The PDK used here is ASAP7 with modified .lib files: the timing, capacitance and power values were changed, while the .lef, .gds and wire RC files are unchanged. All results below are for the modified .lib, and differ from what the original PDK gives.

===== src/rtl/pipe_stage_skid_pkg.sv =====
// Shared definitions for the skid-buffered pipeline stage.
package pipe_stage_skid_pkg;

  localparam int DEFAULT_DATA_W = 64;

  typedef enum logic [1:0] {
    ST_EMPTY = 2'd0,
    ST_BUSY  = 2'd1,
    ST_FULL  = 2'd2
  } state_e;

endpackage


===== src/rtl/pipe_stage_skid_slot.sv =====
// One payload register with synchronous clear (priority) and load; holds otherwise.
module pipe_slot
  import pipe_stage_skid_pkg::*;
#(
  parameter int                DATA_W    = DEFAULT_DATA_W,
  parameter logic [DATA_W-1:0] RESET_VAL = '0
) (
  input  logic              clk_i,
  input  logic              rst_n_i,
  input  logic              load_i,
  input  logic              clear_i,
  input  logic [DATA_W-1:0] d_i,
  output logic [DATA_W-1:0] q_o
);

  logic [DATA_W-1:0] data_q, data_d;

  always_comb begin
    data_d = data_q;
    if (clear_i)     data_d = '0;
    else if (load_i) data_d = d_i;
  end

  always_ff @(posedge clk_i) begin
    if (!rst_n_i) data_q <= RESET_VAL;
    else          data_q <= data_d;
  end

  assign q_o = data_q;

endmodule


===== src/rtl/pipe_stage_skid.sv =====
// Two-entry skid pipeline stage: all outputs come straight from registers,
// so neither ready nor valid has a combinational path from any input.
module pipe_stage_skid
  import pipe_stage_skid_pkg::*;
#(
  parameter int                DATA_W         = DEFAULT_DATA_W,
  parameter bit                CLEAR_ON_FLUSH = 1'b1,
  parameter logic [DATA_W-1:0] RESET_DATA     = '0
) (
  input  logic              clk_i,
  input  logic              rst_n_i,
  input  logic              flush_i,
  input  logic              s_valid_i,
  output logic              s_ready_o,
  input  logic [DATA_W-1:0] s_data_i,
  output logic              m_valid_o,
  input  logic              m_ready_i,
  output logic [DATA_W-1:0] m_data_o,
  output logic [1:0]        count_o
);

  state_e            state_q, state_d;
  logic              up_xfer, dn_xfer;
  logic              main_ld, skid_ld, slot_clr;
  logic [DATA_W-1:0] main_din, main_q, skid_q;

  assign s_ready_o = (state_q != ST_FULL);
  assign m_valid_o = (state_q != ST_EMPTY);
  assign m_data_o  = main_q;
  assign count_o   = 2'(state_q);

  assign up_xfer = s_valid_i & s_ready_o;
  assign dn_xfer = m_valid_o & m_ready_i;

  // Main refills from skid when draining FULL, otherwise from upstream.
  assign main_din = (state_q == ST_FULL) ? skid_q : s_data_i;

  always_ff @(posedge clk_i) begin
    if (!rst_n_i) state_q <= ST_EMPTY;
    else          state_q <= state_d;
  end

  always_comb begin
    state_d  = state_q;
    main_ld  = 1'b0;
    skid_ld  = 1'b0;
    slot_clr = 1'b0;
    if (flush_i) begin
      state_d  = ST_EMPTY;
      slot_clr = CLEAR_ON_FLUSH;
    end else begin
      unique case (state_q)
        ST_EMPTY: begin
          if (up_xfer) begin
            main_ld = 1'b1;
            state_d = ST_BUSY;
          end
        end
        ST_BUSY: begin
          if (up_xfer && dn_xfer) begin
            main_ld = 1'b1;
          end else if (up_xfer) begin
            skid_ld = 1'b1;
            state_d = ST_FULL;
          end else if (dn_xfer) begin
            state_d = ST_EMPTY;
          end
        end
        ST_FULL: begin
          if (dn_xfer) begin
            main_ld = 1'b1;
            state_d = ST_BUSY;
          end
        end
        default: state_d = ST_EMPTY;
      endcase
    end
  end

  pipe_slot #(.DATA_W(DATA_W), .RESET_VAL(RESET_DATA)) u_main (
    .clk_i   (clk_i),
    .rst_n_i (rst_n_i),
    .load_i  (main_ld),
    .clear_i (slot_clr),
    .d_i     (main_din),
    .q_o     (main_q)
  );

  pipe_slot #(.DATA_W(DATA_W), .RESET_VAL(RESET_DATA)) u_skid (
    .clk_i   (clk_i),
    .rst_n_i (rst_n_i),
    .load_i  (skid_ld),
    .clear_i (slot_clr),
    .d_i     (s_data_i),
    .q_o     (skid_q)
  );

endmodule


===== config.mk =====
export PLATFORM = asap7
export DESIGN_NAME = pipe_stage_skid
export DESIGN_NICKNAME = d
export VERILOG_FILES = /design/src/rtl/pipe_stage_skid_pkg.sv /design/src/rtl/pipe_stage_skid_slot.sv /design/src/rtl/pipe_stage_skid.sv
export SDC_FILE = /design/constraint.sdc
export NUM_CORES = 1
export LEC_CHECK = 0
export ABC_AREA = 0
export BC_NLDM_LIB_FILES = /design/modified/asap7sc7p5t_AO_RVT_FF_nldm_211120.lib /design/modified/asap7sc7p5t_INVBUF_RVT_FF_nldm_220122.lib /design/modified/asap7sc7p5t_OA_RVT_FF_nldm_211120.lib /design/modified/asap7sc7p5t_SIMPLE_RVT_FF_nldm_211120.lib /design/modified/asap7sc7p5t_SEQ_RVT_FF_nldm_220123.lib
export BUFFER_PORTS_ARGS = -buffer_cell BUFx3_ASAP7_75t_R
export CORE_MARGIN = 1
export CORE_UTILIZATION = 30
export CORNER = BC
export DETAILED_ROUTE_END_ITERATION = 16
export PLACE_DENSITY_LB_ADDON = 0.12
export SYNTH_ARGS = -nofsm -noshare
export SYNTH_HDL_FRONTEND = slang
export SYNTH_SLANG_ARGS = --single-unit

===== constraint.sdc =====
# times in ps, capacitances in fF
create_clock -name clk_i -period 250 [get_ports clk_i]
set_input_delay 62.5 -clock clk_i [delete_from_list [all_inputs] [get_ports clk_i]]
set_output_delay 62.5 -clock clk_i [all_outputs]
set_load 1 [all_outputs]

===== asap7_excerpts/config.mk =====
# Excerpt of asap7/config.mk
# The design's config.mk overrides what is set with ?=.
export DONT_USE_CELLS          = *x1p*_ASAP7* *xp*_ASAP7*
export DONT_USE_CELLS          += SDF* ICG*
export MIN_ROUTING_LAYER       ?= M2
export MIN_CLK_ROUTING_LAYER   ?= M4
export MAX_ROUTING_LAYER       ?= M7

===== asap7_excerpts/tech.lef =====
# Excerpt of asap7/lef/asap7_tech_1x_201209.lef
LAYER M2
  TYPE ROUTING ;
  DIRECTION HORIZONTAL ;
  WIDTH 0.018 ;
  PITCH 0.045 0.036 ;
END M2
LAYER M3
  TYPE ROUTING ;
  DIRECTION VERTICAL ;
  PITCH 0.036 ;
  WIDTH 0.018 ;
END M3
LAYER M4
  TYPE ROUTING ;
  DIRECTION HORIZONTAL ;
  PITCH 0.048 ;
  WIDTH 0.024 ;
END M4
LAYER M5
  TYPE ROUTING ;
  DIRECTION VERTICAL ;
  PITCH 0.048 ;
  WIDTH 0.024 ;
END M5
LAYER M6
  TYPE ROUTING ;
  DIRECTION HORIZONTAL ;
  PITCH 0.064 ;
  WIDTH 0.032 ;
END M6
LAYER M7
  TYPE ROUTING ;
  DIRECTION VERTICAL ;
  PITCH 0.064 ;
  WIDTH 0.032 ;
  TYPE ROUTING ;
  DIRECTION VERTICAL ;
END M7
# Excerpt of asap7/lef/asap7sc7p5t_28_R_1x_220121a.lef
SITE asap7sc7p5t
  CLASS CORE ;
  SIZE 0.054 BY 0.270 ;
END asap7sc7p5t

===== asap7_excerpts/setRC.tcl =====
# Excerpt of asap7/setRC.tcl
# kohm/um and fF/um, for estimates until the routed wires are extracted.
set_layer_rc -layer M2 -resistance 4.62311E-02 -capacitance 1.84542E-01
set_layer_rc -layer M3 -resistance 3.63251E-02 -capacitance 1.53955E-01
set_layer_rc -layer M4 -resistance 2.03083E-02 -capacitance 1.89434E-01
set_layer_rc -layer M5 -resistance 1.93005E-02 -capacitance 1.71593E-01
set_layer_rc -layer M6 -resistance 1.18619E-02 -capacitance 1.76146E-01
set_layer_rc -layer M7 -resistance 1.25311E-02 -capacitance 1.47030E-01
set_wire_rc -signal -resistance 3.23151E-02 -capacitance 1.73323E-01
set_wire_rc -clock -resistance 5.13971E-02 -capacitance 1.44549E-01

===== asap7_excerpts/modified/cells.lib =====
/* Modified .lib (not the original ASAP7 values) */
/* Excerpt of the modified library that the flow read. Cells: for some kinds of gate, the type with
   the most instances after synthesis of run 1. Some cells of the worst setup path after synthesis
   of run 1 are included. Delay tables are given for some arcs of that path, cut to the rows and
   columns near its slews and loads. Of an arc's conditions, only those that set its delay on the
   path are kept. The other tables are samples, cut to their first index points. Units and nominal
   conditions, the same in each file, are given once. Everything else is left out. */
/* /design/modified/asap7sc7p5t_AO_RVT_FF_nldm_211120.lib (modified) */
library (asap7sc7p5t_AO_RVT_FF_nldm_211120) {
  delay_model : table_lookup;
  capacitive_load_unit (1,ff);
  leakage_power_unit : "1pW";
  time_unit : "1ps";
  voltage_unit : "1V";
  nom_voltage : 0.77;
  lu_table_template (delay_template_7x7_x1) {
    variable_1 : input_net_transition;
    variable_2 : total_output_net_capacitance;
  }
  power_lut_template (power_template_7x7_x1) {
    variable_1 : input_transition_time;
    variable_2 : total_output_net_capacitance;
  }
  cell (AO21x1_ASAP7_75t_R) {
    area : 0.08748;
    leakage_power () {
      value : 50.0292;
    }
    pin (Y) {
      direction : output;
      function : "(A1 * A2) + (B)";
      timing () {
        related_pin : "B";
        timing_sense : positive_unate;
        timing_type : combinational;
        when : "(!A1 * A2)";
        cell_rise (delay_template_7x7_x1) {
          index_1 ("10, 20, 40");
          index_2 ("0.72, 1.44, 2.88");
          values ( \
            "15.3813, 18.1199, 23.2292", \
            "18.1393, 20.9346, 26.0948", \
            "21.8334, 24.6409, 29.7896" \
          );
        }
      }
      internal_power () {
        related_pin : "B";
        when : "(!A1 * !A2)";
        rise_power (power_template_7x7_x1) {
          index_1 ("5, 10");
          index_2 ("0.72, 1.44, 2.88");
          values ( \
            "0.103387, 0.108251, 0.112469", \
            "0.0984231, 0.102425, 0.106791" \
          );
        }
      }
    }
    pin (A1) {
      direction : input;
      capacitance : 0.675809;
      rise_capacitance : 0.675809;
      fall_capacitance : 0.666641;
    }
    pin (A2) {
      direction : input;
      capacitance : 0.691249;
      rise_capacitance : 0.691249;
      fall_capacitance : 0.691061;
    }
    pin (B) {
      direction : input;
      capacitance : 0.691565;
      rise_capacitance : 0.683232;
      fall_capacitance : 0.691565;
    }
  }
}
/* /design/modified/asap7sc7p5t_INVBUF_RVT_FF_nldm_220122.lib (modified) */
library (asap7sc7p5t_INVBUF_RVT_FF_nldm_211120) {
  lu_table_template (delay_template_7x7_x1) {
    variable_1 : input_net_transition;
    variable_2 : total_output_net_capacitance;
  }
  cell (BUFx2_ASAP7_75t_R) {
    area : 0.0729;
    leakage_power () {
      value : 46.0987;
    }
    pin (Y) {
      direction : output;
      function : "A";
      timing () {
        related_pin : "A";
        timing_sense : positive_unate;
        timing_type : combinational;
        cell_rise (delay_template_7x7_x1) {
          index_1 ("20, 40");
          index_2 ("5.76, 11.52");
          values ( \
            "31.951, 42.5012", \
            "37.1154, 47.7662" \
          );
        }
      }
    }
    pin (A) {
      direction : input;
      capacitance : 0.559731;
      rise_capacitance : 0.559731;
      fall_capacitance : 0.559405;
    }
  }
  cell (INVx1_ASAP7_75t_R) {
    area : 0.04374;
    leakage_power () {
      value : 27.3976;
    }
    pin (Y) {
      direction : output;
      function : "!A";
      timing () {
        related_pin : "A";
        timing_sense : negative_unate;
        timing_type : combinational;
        cell_rise (delay_template_7x7_x1) {
          index_1 ("5, 10");
          index_2 ("0.72, 1.44, 2.88");
          values ( \
            "6.69248, 9.2372, 14.2202", \
            "8.59699, 11.4041, 16.3647" \
          );
        }
      }
    }
    pin (A) {
      direction : input;
      capacitance : 0.840971;
      rise_capacitance : 0.840924;
      fall_capacitance : 0.840971;
    }
  }
}
/* /design/modified/asap7sc7p5t_OA_RVT_FF_nldm_211120.lib (modified) */
library (asap7sc7p5t_OA_RVT_FF_nldm_211120) {
  lu_table_template (delay_template_7x7_x1) {
    variable_1 : input_net_transition;
    variable_2 : total_output_net_capacitance;
  }
  power_lut_template (power_template_7x7_x1) {
    variable_1 : input_transition_time;
    variable_2 : total_output_net_capacitance;
  }
  cell (OA211x2_ASAP7_75t_R) {
    area : 0.11664;
    leakage_power () {
      value : 63.7246;
    }
    pin (Y) {
      direction : output;
      function : "(A1 * B * C) + (A2 * B * C)";
      timing () {
        related_pin : "A2";
        timing_sense : positive_unate;
        timing_type : combinational;
        cell_fall (delay_template_7x7_x1) {
          index_1 ("20, 40");
          index_2 ("1.44, 2.88, 5.76");
          values ( \
            "32.4724, 35.8718, 41.364", \
            "39.3509, 42.7224, 48.2432" \
          );
        }
      }
      internal_power () {
        related_pin : "C";
        when : "(!A1 * A2 * B)";
        rise_power (power_template_7x7_x1) {
          index_1 ("5, 10, 20");
          index_2 ("1.44, 2.88");
          values ( \
            "0.212846, 0.218411", \
            "0.210873, 0.216249", \
            "0.208423, 0.212964" \
          );
        }
      }
    }
    pin (A1) {
      direction : input;
      capacitance : 0.735986;
      rise_capacitance : 0.729829;
      fall_capacitance : 0.735986;
    }
    pin (A2) {
      direction : input;
      capacitance : 0.77577;
      rise_capacitance : 0.775291;
      fall_capacitance : 0.77577;
    }
    pin (B) {
      direction : input;
      capacitance : 0.594343;
      rise_capacitance : 0.594343;
      fall_capacitance : 0.585196;
    }
    pin (C) {
      direction : input;
      capacitance : 0.608275;
      rise_capacitance : 0.608275;
      fall_capacitance : 0.597233;
    }
  }
}
/* /design/modified/asap7sc7p5t_SIMPLE_RVT_FF_nldm_211120.lib (modified) */
library (asap7sc7p5t_SIMPLE_RVT_FF_nldm_250407) {
  lu_table_template (delay_template_7x7) {
    variable_1 : input_net_transition;
    variable_2 : total_output_net_capacitance;
  }
  cell (AND4x1_ASAP7_75t_R) {
    area : 0.10206;
    cell_leakage_power : 66.9339;
    leakage_power () {
      value : 66.9339;
    }
    pin (Y) {
      direction : output;
      function : "(A * B * C * D)";
      timing () {
        related_pin : "D";
        timing_sense : positive_unate;
        timing_type : combinational;
        cell_rise (delay_template_7x7) {
          index_1 ("20, 40, 80");
          index_2 ("0.72, 1.44");
          values ( \
            "30.3628, 34.1408", \
            "32.2441, 36.1157", \
            "35.0416, 38.9923" \
          );
        }
      }
    }
    pin (A) {
      direction : input;
      capacitance : 0.723349;
      rise_capacitance : 0.722027;
      fall_capacitance : 0.723349;
    }
    pin (B) {
      direction : input;
      capacitance : 0.675245;
      rise_capacitance : 0.675245;
      fall_capacitance : 0.663648;
    }
    pin (C) {
      direction : input;
      capacitance : 0.673322;
      rise_capacitance : 0.673322;
      fall_capacitance : 0.660695;
    }
    pin (D) {
      direction : input;
      capacitance : 0.693062;
      rise_capacitance : 0.693062;
      fall_capacitance : 0.679633;
    }
  }
  cell (NAND2x1_ASAP7_75t_R) {
    area : 0.08748;
    cell_leakage_power : 40.8928;
    leakage_power () {
      value : 40.8928;
    }
    pin (Y) {
      direction : output;
      function : "(!A) + (!B)";
      timing () {
        related_pin : "A";
        timing_sense : negative_unate;
        timing_type : combinational;
        cell_rise (delay_template_7x7) {
          index_1 ("5, 10, 20");
          index_2 ("0.72, 1.44, 2.88");
          values ( \
            "10.8569, 13.6601, 19.109", \
            "13.1516, 15.9715, 21.4575", \
            "17.212, 20.5673, 26.2696" \
          );
        }
      }
    }
    pin (A) {
      direction : input;
      capacitance : 1.53215;
      rise_capacitance : 1.53215;
      fall_capacitance : 1.48434;
    }
    pin (B) {
      direction : input;
      capacitance : 1.53438;
      rise_capacitance : 1.53209;
      fall_capacitance : 1.53438;
    }
  }
  cell (NOR2x1_ASAP7_75t_R) {
    area : 0.08748;
    cell_leakage_power : 27.5237;
    leakage_power () {
      value : 27.5237;
    }
    pin (Y) {
      direction : output;
      function : "(!A * !B)";
      timing () {
        related_pin : "A";
        timing_sense : negative_unate;
        timing_type : combinational;
        cell_rise (delay_template_7x7) {
          index_1 ("5, 10, 20");
          index_2 ("0.72, 1.44");
          values ( \
            "10.9144, 13.9532", \
            "12.8749, 16.0107", \
            "15.4006, 19.1393" \
          );
        }
      }
    }
    pin (A) {
      direction : input;
      capacitance : 1.05676;
      rise_capacitance : 1.02117;
      fall_capacitance : 1.05676;
    }
    pin (B) {
      direction : input;
      capacitance : 1.07106;
      rise_capacitance : 1.07106;
      fall_capacitance : 1.06916;
    }
  }
  cell (OR4x1_ASAP7_75t_R) {
    area : 0.10206;
    cell_leakage_power : 34.828;
    leakage_power () {
      value : 34.828;
    }
    pin (Y) {
      direction : output;
      function : "(A) + (B) + (C) + (D)";
      timing () {
        related_pin : "A";
        timing_sense : positive_unate;
        timing_type : combinational;
        cell_rise (delay_template_7x7) {
          index_1 ("5, 10, 20");
          index_2 ("0.72, 1.44, 2.88");
          values ( \
            "16.8154, 20.2873, 26.7987", \
            "19.218, 22.6941, 29.2245", \
            "22.53, 26.0754, 32.6614" \
          );
        }
      }
    }
    pin (A) {
      direction : input;
      capacitance : 0.683207;
      rise_capacitance : 0.683207;
      fall_capacitance : 0.681595;
    }
    pin (B) {
      direction : input;
      capacitance : 0.638191;
      rise_capacitance : 0.62623;
      fall_capacitance : 0.638191;
    }
    pin (C) {
      direction : input;
      capacitance : 0.636827;
      rise_capacitance : 0.623653;
      fall_capacitance : 0.636827;
    }
    pin (D) {
      direction : input;
      capacitance : 0.655661;
      rise_capacitance : 0.641337;
      fall_capacitance : 0.655661;
    }
  }
}
/* /design/modified/asap7sc7p5t_SEQ_RVT_FF_nldm_220123.lib (modified) */
library (asap7sc7p5t_SEQ_RVT_FF_nldm_220123) {
  lu_table_template (delay_template_7x7) {
    variable_1 : input_net_transition;
    variable_2 : total_output_net_capacitance;
  }
  power_lut_template (passive_power_template_7x1) {
    variable_1 : input_transition_time;
  }
  cell (DFFHQNx1_ASAP7_75t_R) {
    area : 0.2916;
    leakage_power () {
      value : 82.8839;
    }
    pin (QN) {
      direction : output;
      function : "IQN";
      timing () {
        related_pin : "CLK";
        timing_sense : non_unate;
        timing_type : rising_edge;
        cell_rise (delay_template_7x7) {
          index_1 ("5, 10, 20");
          index_2 ("0.72, 1.44");
          values ( \
            "32.4047, 35.6028", \
            "33.9147, 37.0745", \
            "36.376, 39.576" \
          );
        }
      }
    }
    pin (CLK) {
      direction : input;
      capacitance : 0.579431;
      rise_capacitance : 0.574368;
      fall_capacitance : 0.579431;
      internal_power () {
        when : "(!D * !QN)";
        fall_power (passive_power_template_7x1) {
          index_1 ("5, 10");
          values ( \
            "1.05841, 1.04987" \
          );
        }
      }
    }
    pin (D) {
      direction : input;
      capacitance : 0.689698;
      rise_capacitance : 0.689698;
      fall_capacitance : 0.687374;
    }
    ff (IQN,IQNN) {
      clocked_on : "CLK";
      next_state : "!D";
    }
  }
}

Results with the modified .lib:
# Use of the excerpt's cells after synthesis of run 1
synth_cell_usage:
  columns: ["cell", "n", "area_um2"]
  rows:
  - ["INVx1", 132, 5.774]
  - ["DFFHQNx1", 130, 37.908]
  - ["OA211x2", 129, 15.047]
  - ["AO21x1", 129, 11.285]
  - ["NAND2x1", 67, 5.861]
  - ["AND4x1", 64, 6.532]
  - ["BUFx2", 59, 4.301]
  - ["OR4x1", 1, 0.102]
  - ["NOR2x1", 1, 0.087]
  - ["types not in the excerpt (11)", 30, 3.864]
  - ["total", 742, 90.760]

# Slew, load and delay along the worst setup path after synthesis of run 1
# Ideal clock, no wire load.
synth_path_start:
  path_kind: "input port to flip-flop"
  input_arrival_ps: 62.5
synth_path_arcs:
  columns: ["cell", "arc", "edge_in_out", "input_slew_ps", "load_fF", "cell_delay_ps", "out_arrival_ps"]
  rows:
  - ["BUFx2", "A->Y", "fall->fall", 0.0, 5.10, 23.0, 85.5]
  - ["OA211x2", "A2->Y", "fall->fall", 21.3, 1.35, 32.7, 118.2]
  - ["AOI21x1", "B->Y", "fall->rise", 13.5, 1.74, 16.6, 134.8]
  - ["BUFx3", "A->Y", "rise->rise", 23.9, 6.13, 29.2, 164.0]
  - ["BUFx2", "A->Y", "rise->rise", 21.3, 6.93, 34.4, 198.4]
  - ["AND4x1", "D->Y", "rise->rise", 32.1, 0.68, 31.3, 229.8]
  - ["AO21x1", "B->Y", "rise->rise", 13.9, 0.69, 16.3, 246.1]
synth_capture:
  arrival_time_ps: 246.1
  t_required_ps: 235.3
  setup_slack_ps: -10.7

Results with the modified .lib:
==> flow_summary.toml, run 1 <==
[synth]
syn_area_um2 = 90.76
ys_top_cells_by_area = "DFFHQNx1 42%, OA211x2 17%, AO21x1 12%"
synth_comb_area_leader = "compound AO/OA/AOI/OAI gates"
yosysWarnings = 1
synth-compound-area-share_pct = 29.51
yosysTopAreaCellShare_pct = 41.77
syn-num-nets = 811
syn_area_per_cell_um2 = 0.1223
synth_area_leader_cell = "DFFHQNx1"
synth_cells = 742
ys_async_sr_fraction_pct = 0
synth_cell_types = 20
yosys.area_share.simple_pct = 14.51
yosysMostFrequentCell = "INVx1"
ys_seq_elements = 130
yosysSeqAreaShare_pct = 41.77
ys_top_cells_by_count = "132 x INVx1, 130 x DFFHQNx1, 129 x AO21x1, 129 x OA211x2, 67 x NAND2x1"
yosys_most_used_dff = "DFFHQNx1"
yosys.area_share.adder_pct = 0
synth_xor_area_share_pct = 0

[timing]
final-hold-violation-count = 0
drv_slew = 0
hold-worst-slack_ps = 4.960
setup_viol = 109
fmax_mhz = 3677
tns_ps = -1732
finalWorstSetupSlack_ps = -21.97
post-route-min-period_ps = 272.0
finalClockSkew_ps = 4.256
tightest_slew_ps = 143.1
slew_headroom_pct = 55.29
rsz0062_at_grt = "true"
post-route-period-util_pct = 108.8

[global_routing]
grt_pass1_wl_um = 3619
grt_overflow = 0
grt_usage_pct = 7.539
grt_pass1_vias = 6965
grt_max_degree = 65

[final_layout]
antenna_cells = 0
layout.nets = 971
nFillCells = 1518
drive_gt1_share_pct = 46.78
area_growth_pct = 31.53
fin_cells = 1043

[clock_network]
numCtsBuffers = 17
cts-root-buf = "BUFx4"
cts_num_sinks = 130
clock_path_buffers = 2
cts_tree = "built"
worstSkewPairLatency_ps = 86
clk_pin_slew_ps = 17
htree_levels = 4

[floorplanning]
initial_utilization_pct = 30.30
core_area_um2 = 299.5
dieArea_um2 = 376.1
io_pins = 137
dieHeight_um = 19.39
fp.dieW_um = 19.39
rows = 64

[job]
maxCapViolations = 0

[critical_path]
cp.required_ps = 326
timing.rr.start = "count_o[1]"
worst_path_max_delay_cell = "OR4x2"
crit_type = "flop to flop"
worst_ep_arrival_time_ps = 348
cp_common_cell = "BUFx6f"
slowest_delay_ps = 63
crit_chain = "BUFx6f -> BUFx6f -> NAND2x2 -> OR4x2 -> BUFx6f -> BUFx12f -> NAND2x2 -> OA211x2"
end_kind = "flop"
path_max_fanout = 7
r2r_cells = 8
worstSetupStartpointType = "flop"
reg2reg_to = "u_skid.q_o[22]"
rrSetupSlack_ps = -22

[power_and_ir_drop]
p_comb_share_pct = 11.4
power.internal_mw = 1.909
seq_power_share_pct = 48.5
peakVddDrop_uv = 4831
leakage_nw = 52.99
switching_power_mw = 0.4902
clockPowerShare_pct = 40.1
power_density_nw_per_um2 = 20090
switching_share_pct = 20.44

[worst_hold_path]
whs_path_depth = 2
hp-start = "s_data_i[9]"
hold_path.class = "input pin to flop"
hold-path-endpoint = "u_skid.q_o[9]"

[drt]
wl_um = 2482
dr_total_vias = 7476
post_drt_wl_per_cell_um = 2.380
first_pass_iters = 4
drc = 0
ant_nets = 0
drtIter0Drc = 153
viasPerCell = 7.168

[run_status]
violations = "negative setup slack"
status = "finished with violations"

[place]
port_buffers = 136
dp_hpwl_um = 1555
gp_congestion = 0.5323
place_inst = 974
[power by group through the flow]
stage | registers [mW] | logic [mW] | clock network, mW
detailed placement | 1.20 | 0.223 | 0
floorplan | 1.20 | 0.141 | 0
global route | 1.16 | 0.284 | 1.00
finish | 1.16 | 0.274 | 0.963
global placement | 1.20 | 0.222 | 0
CTS | 1.16 | 0.232 | 0.976
[worst max path at each step]
stage | end | depth (start not counted) | startpoint
global route | u_skid.q_o[22] | 8 | count_o[1]
global placement | u_skid.q_o[43] | 7 | s_valid_i
CTS | count_o[0] | 3 | count_o[0]
floorplan | u_skid.q_o[55] | 6 | m_ready_i
detailed placement | u_skid.q_o[43] | 7 | s_valid_i
finish | u_skid.q_o[22] | 8 | count_o[1]
[state kept, by name (all words and copies together) (netlist names)]
register,cells
u_main.q_o,64
u_skid.q_o,64
count_o,2
[placed cells by master (no fill, tap or decap)]
cell type / synthesis / layout
BUFx2: 59 / 3
INVx3: 0 / 1
DFFHQNx1: 130 / 128
NAND2x1: 67 / 32
AOI21x1: 1 / 1
INVx6: 0 / 1
BUFx10: 0 / 16
AND4x1: 64 / 64
BUFx4f: 1 / 2
NAND2x2: 1 / 36
AND2x4: 0 / 1
AND3x1: 1 / 1
AO21x1: 129 / 129
NOR2x2: 0 / 1
OAI21x1: 2 / 2
INVx4: 0 / 4
BUFx6f: 3 / 29
OR4x2: 0 / 1
INVx2: 0 / 6
AND2x2: 3 / 2
BUFx12f: 5 / 23
INVx1: 132 / 129
DFFHQNx2: 0 / 2
BUFx3: 11 / 156
INVx5: 0 / 1
BUFx4: 0 / 13
OR3x1: 1 / 1
OA211x2: 129 / 129
OA21x2: 1 / 1
[worst max-delay path: cells and delay by family, from the launching register on]
family,cells,cell delay (ps)
AND/OR/NAND/NOR,3,85
buffers and inverters,4,102
AO/OA/AOI/OAI,1,27
flip-flops,1,44
[cells by family (layout without fill, tap and decap cells)]
logic type	after synthesis	after routing
buffers and inverters	211	384
AO/OA/AOI/OAI	262	262
AND/OR/NAND/NOR	139	139
flip-flops	130	130
[final cells by class]
cell class | count | area, um^2 | area share (%)
clock buffers | 22 | 3.907 | 3.273
inverters | 132 | 5.919 | 4.958
flip-flops and latches | 130 | 37.94 | 31.78
repair buffers | 220 | 25.05 | 20.98
well taps | 128 | 3.732 | 3.127
multi-input cells | 401 | 42.12 | 35.28
clock inverters | 10 | 0.7144 | 0.5984
[layer usage]
metal	wire length (um)	global-route usage, %	share of wire, %
M2	1025	17.17	41
M3	1188	14.86	48
M4	181	2.275	7.3
M5	87	2.408	3.5
M6	0	0	0
M7	0	0	0
[through the flow]
step	util [%]	area (um^2)	power (mW)	setup WS (ps)
finish	39.86	119.4	2.399	-21.97
global placement	35.08	105.1	1.425	-28.10
detailed placement	35.08	105.1	1.427	-30.01
global route	39.86	119.4	2.446	-28.34
floorplan	-	91.27	1.343	-0.2671
CTS	37.13	111.2	2.369	-30.84
[timing repair]
| action | in CTS | in global routing |
|---|---|---|
| pin swaps | 24 | 34 |
| endpoints found under the setup margin | 4 | 131 |
| hold buffers | 0 | 3 |
| hold endpoints to repair | 0 | 3 |
| setup buffers | 7 | 13 |
| cloned | 2 | 14 |
| gates resized for setup | 16 | 106 |
No activity file was read; power rests on OpenSTA's default activity.
==> run 2, diff against run 1 <==
- SYNTH_HIERARCHICAL: unset -> 1
- SYNTH_MINIMUM_KEEP_SIZE: unset -> 0
Results with the modified .lib:
==> run 2 against run 1 <==
  * Power fell by 1.3%
  * First-iteration DRC count increased by 3.9%
  * Largest cell class unchanged
  * Global-route usage decreased by 0.56 points
  * The run still ends with negative setup slack unresolved
  * Maximum frequency decreased by 5.2%
  * Clock power is 0.9% lower
  * Synthesized cell count rose by 17%
  * Setup slack worse by 15 ps
==> flow_summary.toml, run 2 <==
[critical_path]
r2r_cells = 9
reg2reg_to = "u_main/q_o[47]"
crit_chain = "INVx4 -> BUFx6f -> NAND2x2 -> BUFx24 -> BUFx6f"
end_kind = "output pin"
slowest_delay_ps = 47
crit_type = "flop to output pin"
worstSetupStartpointType = "flop"
cp.required_ps = 188
rrSetupSlack_ps = -21
worst_ep_arrival_time_ps = 224
cp_common_cell = "BUFx6f"
critPathLaunch = "count_o[1]"
path_max_fanout = 2
timing.rr.start = "count_o[1]"
worst_path_max_delay_cell = "DFFHQNx2"
setup.worst_path.end = "s_ready_o"

[timing]
finalClockSkew_ps = 4.853
rsz0062_at_grt = "true"
finalWorstSetupSlack_ps = -36.84
fmax_mhz = 3486
setup_viol = 90
drv_slew = 0
tightest_slew_ps = 70.38
post-route-min-period_ps = 286.8
tns_ps = -1090
final-hold-violation-count = 0
hold-worst-slack_ps = 14.12
slew_headroom_pct = 78.01
post-route-period-util_pct = 114.7

[synth]
yosysSeqAreaShare_pct = 36.84
synth_area_leader_cell = "DFFHQNx1"
syn-num-nets = 935
synth_cell_types = 20
synth_cells = 866
yosys.area_share.adder_pct = 0
yosysMostFrequentCell = "INVx1"
synth-compound-area-share_pct = 20.90
synth_comb_area_leader = "simple AND/OR/NAND/NOR gates"
ys_top_cells_by_count = "134 x INVx1, 130 x DFFHQNx1, 129 x AND2x2, 129 x NOR2x1, 129 x OA211x2"
yosysWarnings = 34
yosysTopAreaCellShare_pct = 36.84
ys_top_cells_by_area = "DFFHQNx1 37%, OA211x2 15%, AND2x2 11%"
synth_xor_area_share_pct = 0
yosys_most_used_dff = "DFFHQNx1"
syn_area_um2 = 102.9
ys_seq_elements = 130
yosys.area_share.simple_pct = 28.04
syn_area_per_cell_um2 = 0.1188
ys_async_sr_fraction_pct = 0

[drt]
wl_m2_um = 1084
drtIter0Drc = 159
ant_nets = 0
m3_length_um = 1213
first_pass_iters = 4
drc = 0
viasPerCell = 6.376
dr_total_vias = 7466
wl_um = 2517
wl_m4_um = 132
post_drt_wl_per_cell_um = 2.149

[power_and_ir_drop]
leakage_nw = 59.00
power.internal_mw = 1.885
seq_power_share_pct = 49.1
switching_power_mw = 0.4824
power_density_nw_per_um2 = 18670
peakVddDrop_uv = 5564
p_comb_share_pct = 10.6
clockPowerShare_pct = 40.3
switching_share_pct = 20.38
power_mw = 2.367

[place]
dp_hpwl_um = 1576
port_buffers = 136
gp_congestion = 0.5244
place_area_um2 = 116.3

[global_routing]
grt_pass1_vias = 6897
grt_pass1_wl_um = 3638
grt_usage_pct = 6.982
grt_overflow = 0
grt_max_degree = 35

[floorplanning]
dieHeight_um = 20.52
rows = 68
io_pins = 137
dieArea_um2 = 421.0
core_area_um2 = 339.1
fp.dieW_um = 20.52
initial_utilization_pct = 30.34

[run_status]
status = "finished with violations"
violations = "negative setup slack"

[final_layout]
layout.nets = 1092
fin_area_um2 = 126.8
postLayoutCoreUtil_pct = 37.40
antenna_cells = 0
drive_gt1_share_pct = 53.24
layout_commonest_cell = "BUFx3"
area_growth_pct = 23.25
final_cell_mix = "160 x BUFx3, 132 x INVx1, 129 x OA211x2, 129 x AND2x2, 128 x DFFHQNx1"

[clock_network]
htree_levels = 4
cts_num_sinks = 130
cts-root-buf = "BUFx4"
numCtsBuffers = 17
clock_path_buffers = 2
clk_pin_slew_ps = 15
worstSkewPairLatency_ps = 86
cts_tree = "built"
cts_hold_buf = 0

[job]
maxCapViolations = 0

[worst_hold_path]
hold_path.class = "input pin to flop"
run 2: power by group through the flow:
stage               sequential (mW)  clock, mW  combinational [mW]
finish                         1.16      0.954               0.252
global route                   1.16      0.993               0.263
CTS                            1.16      0.969               0.225
detailed placement             1.20          0               0.219
global placement               1.20          0               0.220
floorplan                      1.20          0               0.145
run 2: logic make-up (layout without fill, tap and decap cells):
logic type	Yosys count	count (layout)
simple gates	329	329
buf+inv	211	378
compound gates	196	198
flops	130	130
run 2: worst min path at each step:
stage | startpoint | end | slack [ps] | cells past startpoint
final | m_ready_i | count_o[1] | 14 | 3
after CTS | m_ready_i | count_o[1] | 11 | 3
after floorplan | u_main/q_o[0] | u_main/q_o[0] | 64 | 2
after global placement | u_skid/q_o[57] | u_skid/q_o[57] | 65 | 2
after detailed placement | u_skid/q_o[49] | u_skid/q_o[49] | 65 | 2
after global routing | m_ready_i | count_o[1] | 11 | 3
run 2: critical path: cells and delay by family, from the launching register on:
kind | cells | cell delay, ps
and+or+nand+nor | 1 | 13
DFF | 1 | 47
buffers and inverters | 4 | 76
run 2: layout make-up:
type | instances | area [um^2]
well taps | 136 | 3.966
multi-input cells | 527 | 51.22
inverters | 135 | 5.978
fillers | 1700 | 212.3
flip-flops and latches | 130 | 37.94
repair buffers | 212 | 23.20
clock buffers | 21 | 3.805
clock inverters | 10 | 0.7144
run 2: timing repair:
item / CTS / global route
gates cloned: 2 / 10
endpoints found under the setup margin: 4 / 123
gates resized for setup: 23 / 45
setup buffers: 9 / 12
pin swaps: 2 / 0
run 2: routing by layer:
layer	part of all wire, %	track usage [%]
M2	43	16.34
M5	3.5	2.128
M4	5.2	2.023
M6	0	0
M3	48	13.58
M7	0	0
run 2: per-stage QoR:
step                setup slack [ps]  cells
floorplan                     -3.879    866
global placement              -22.50   1109
detailed placement            -24.88   1109
CTS                           -41.88   1151
global route                  -45.82   1171
finish                        -36.84   1171
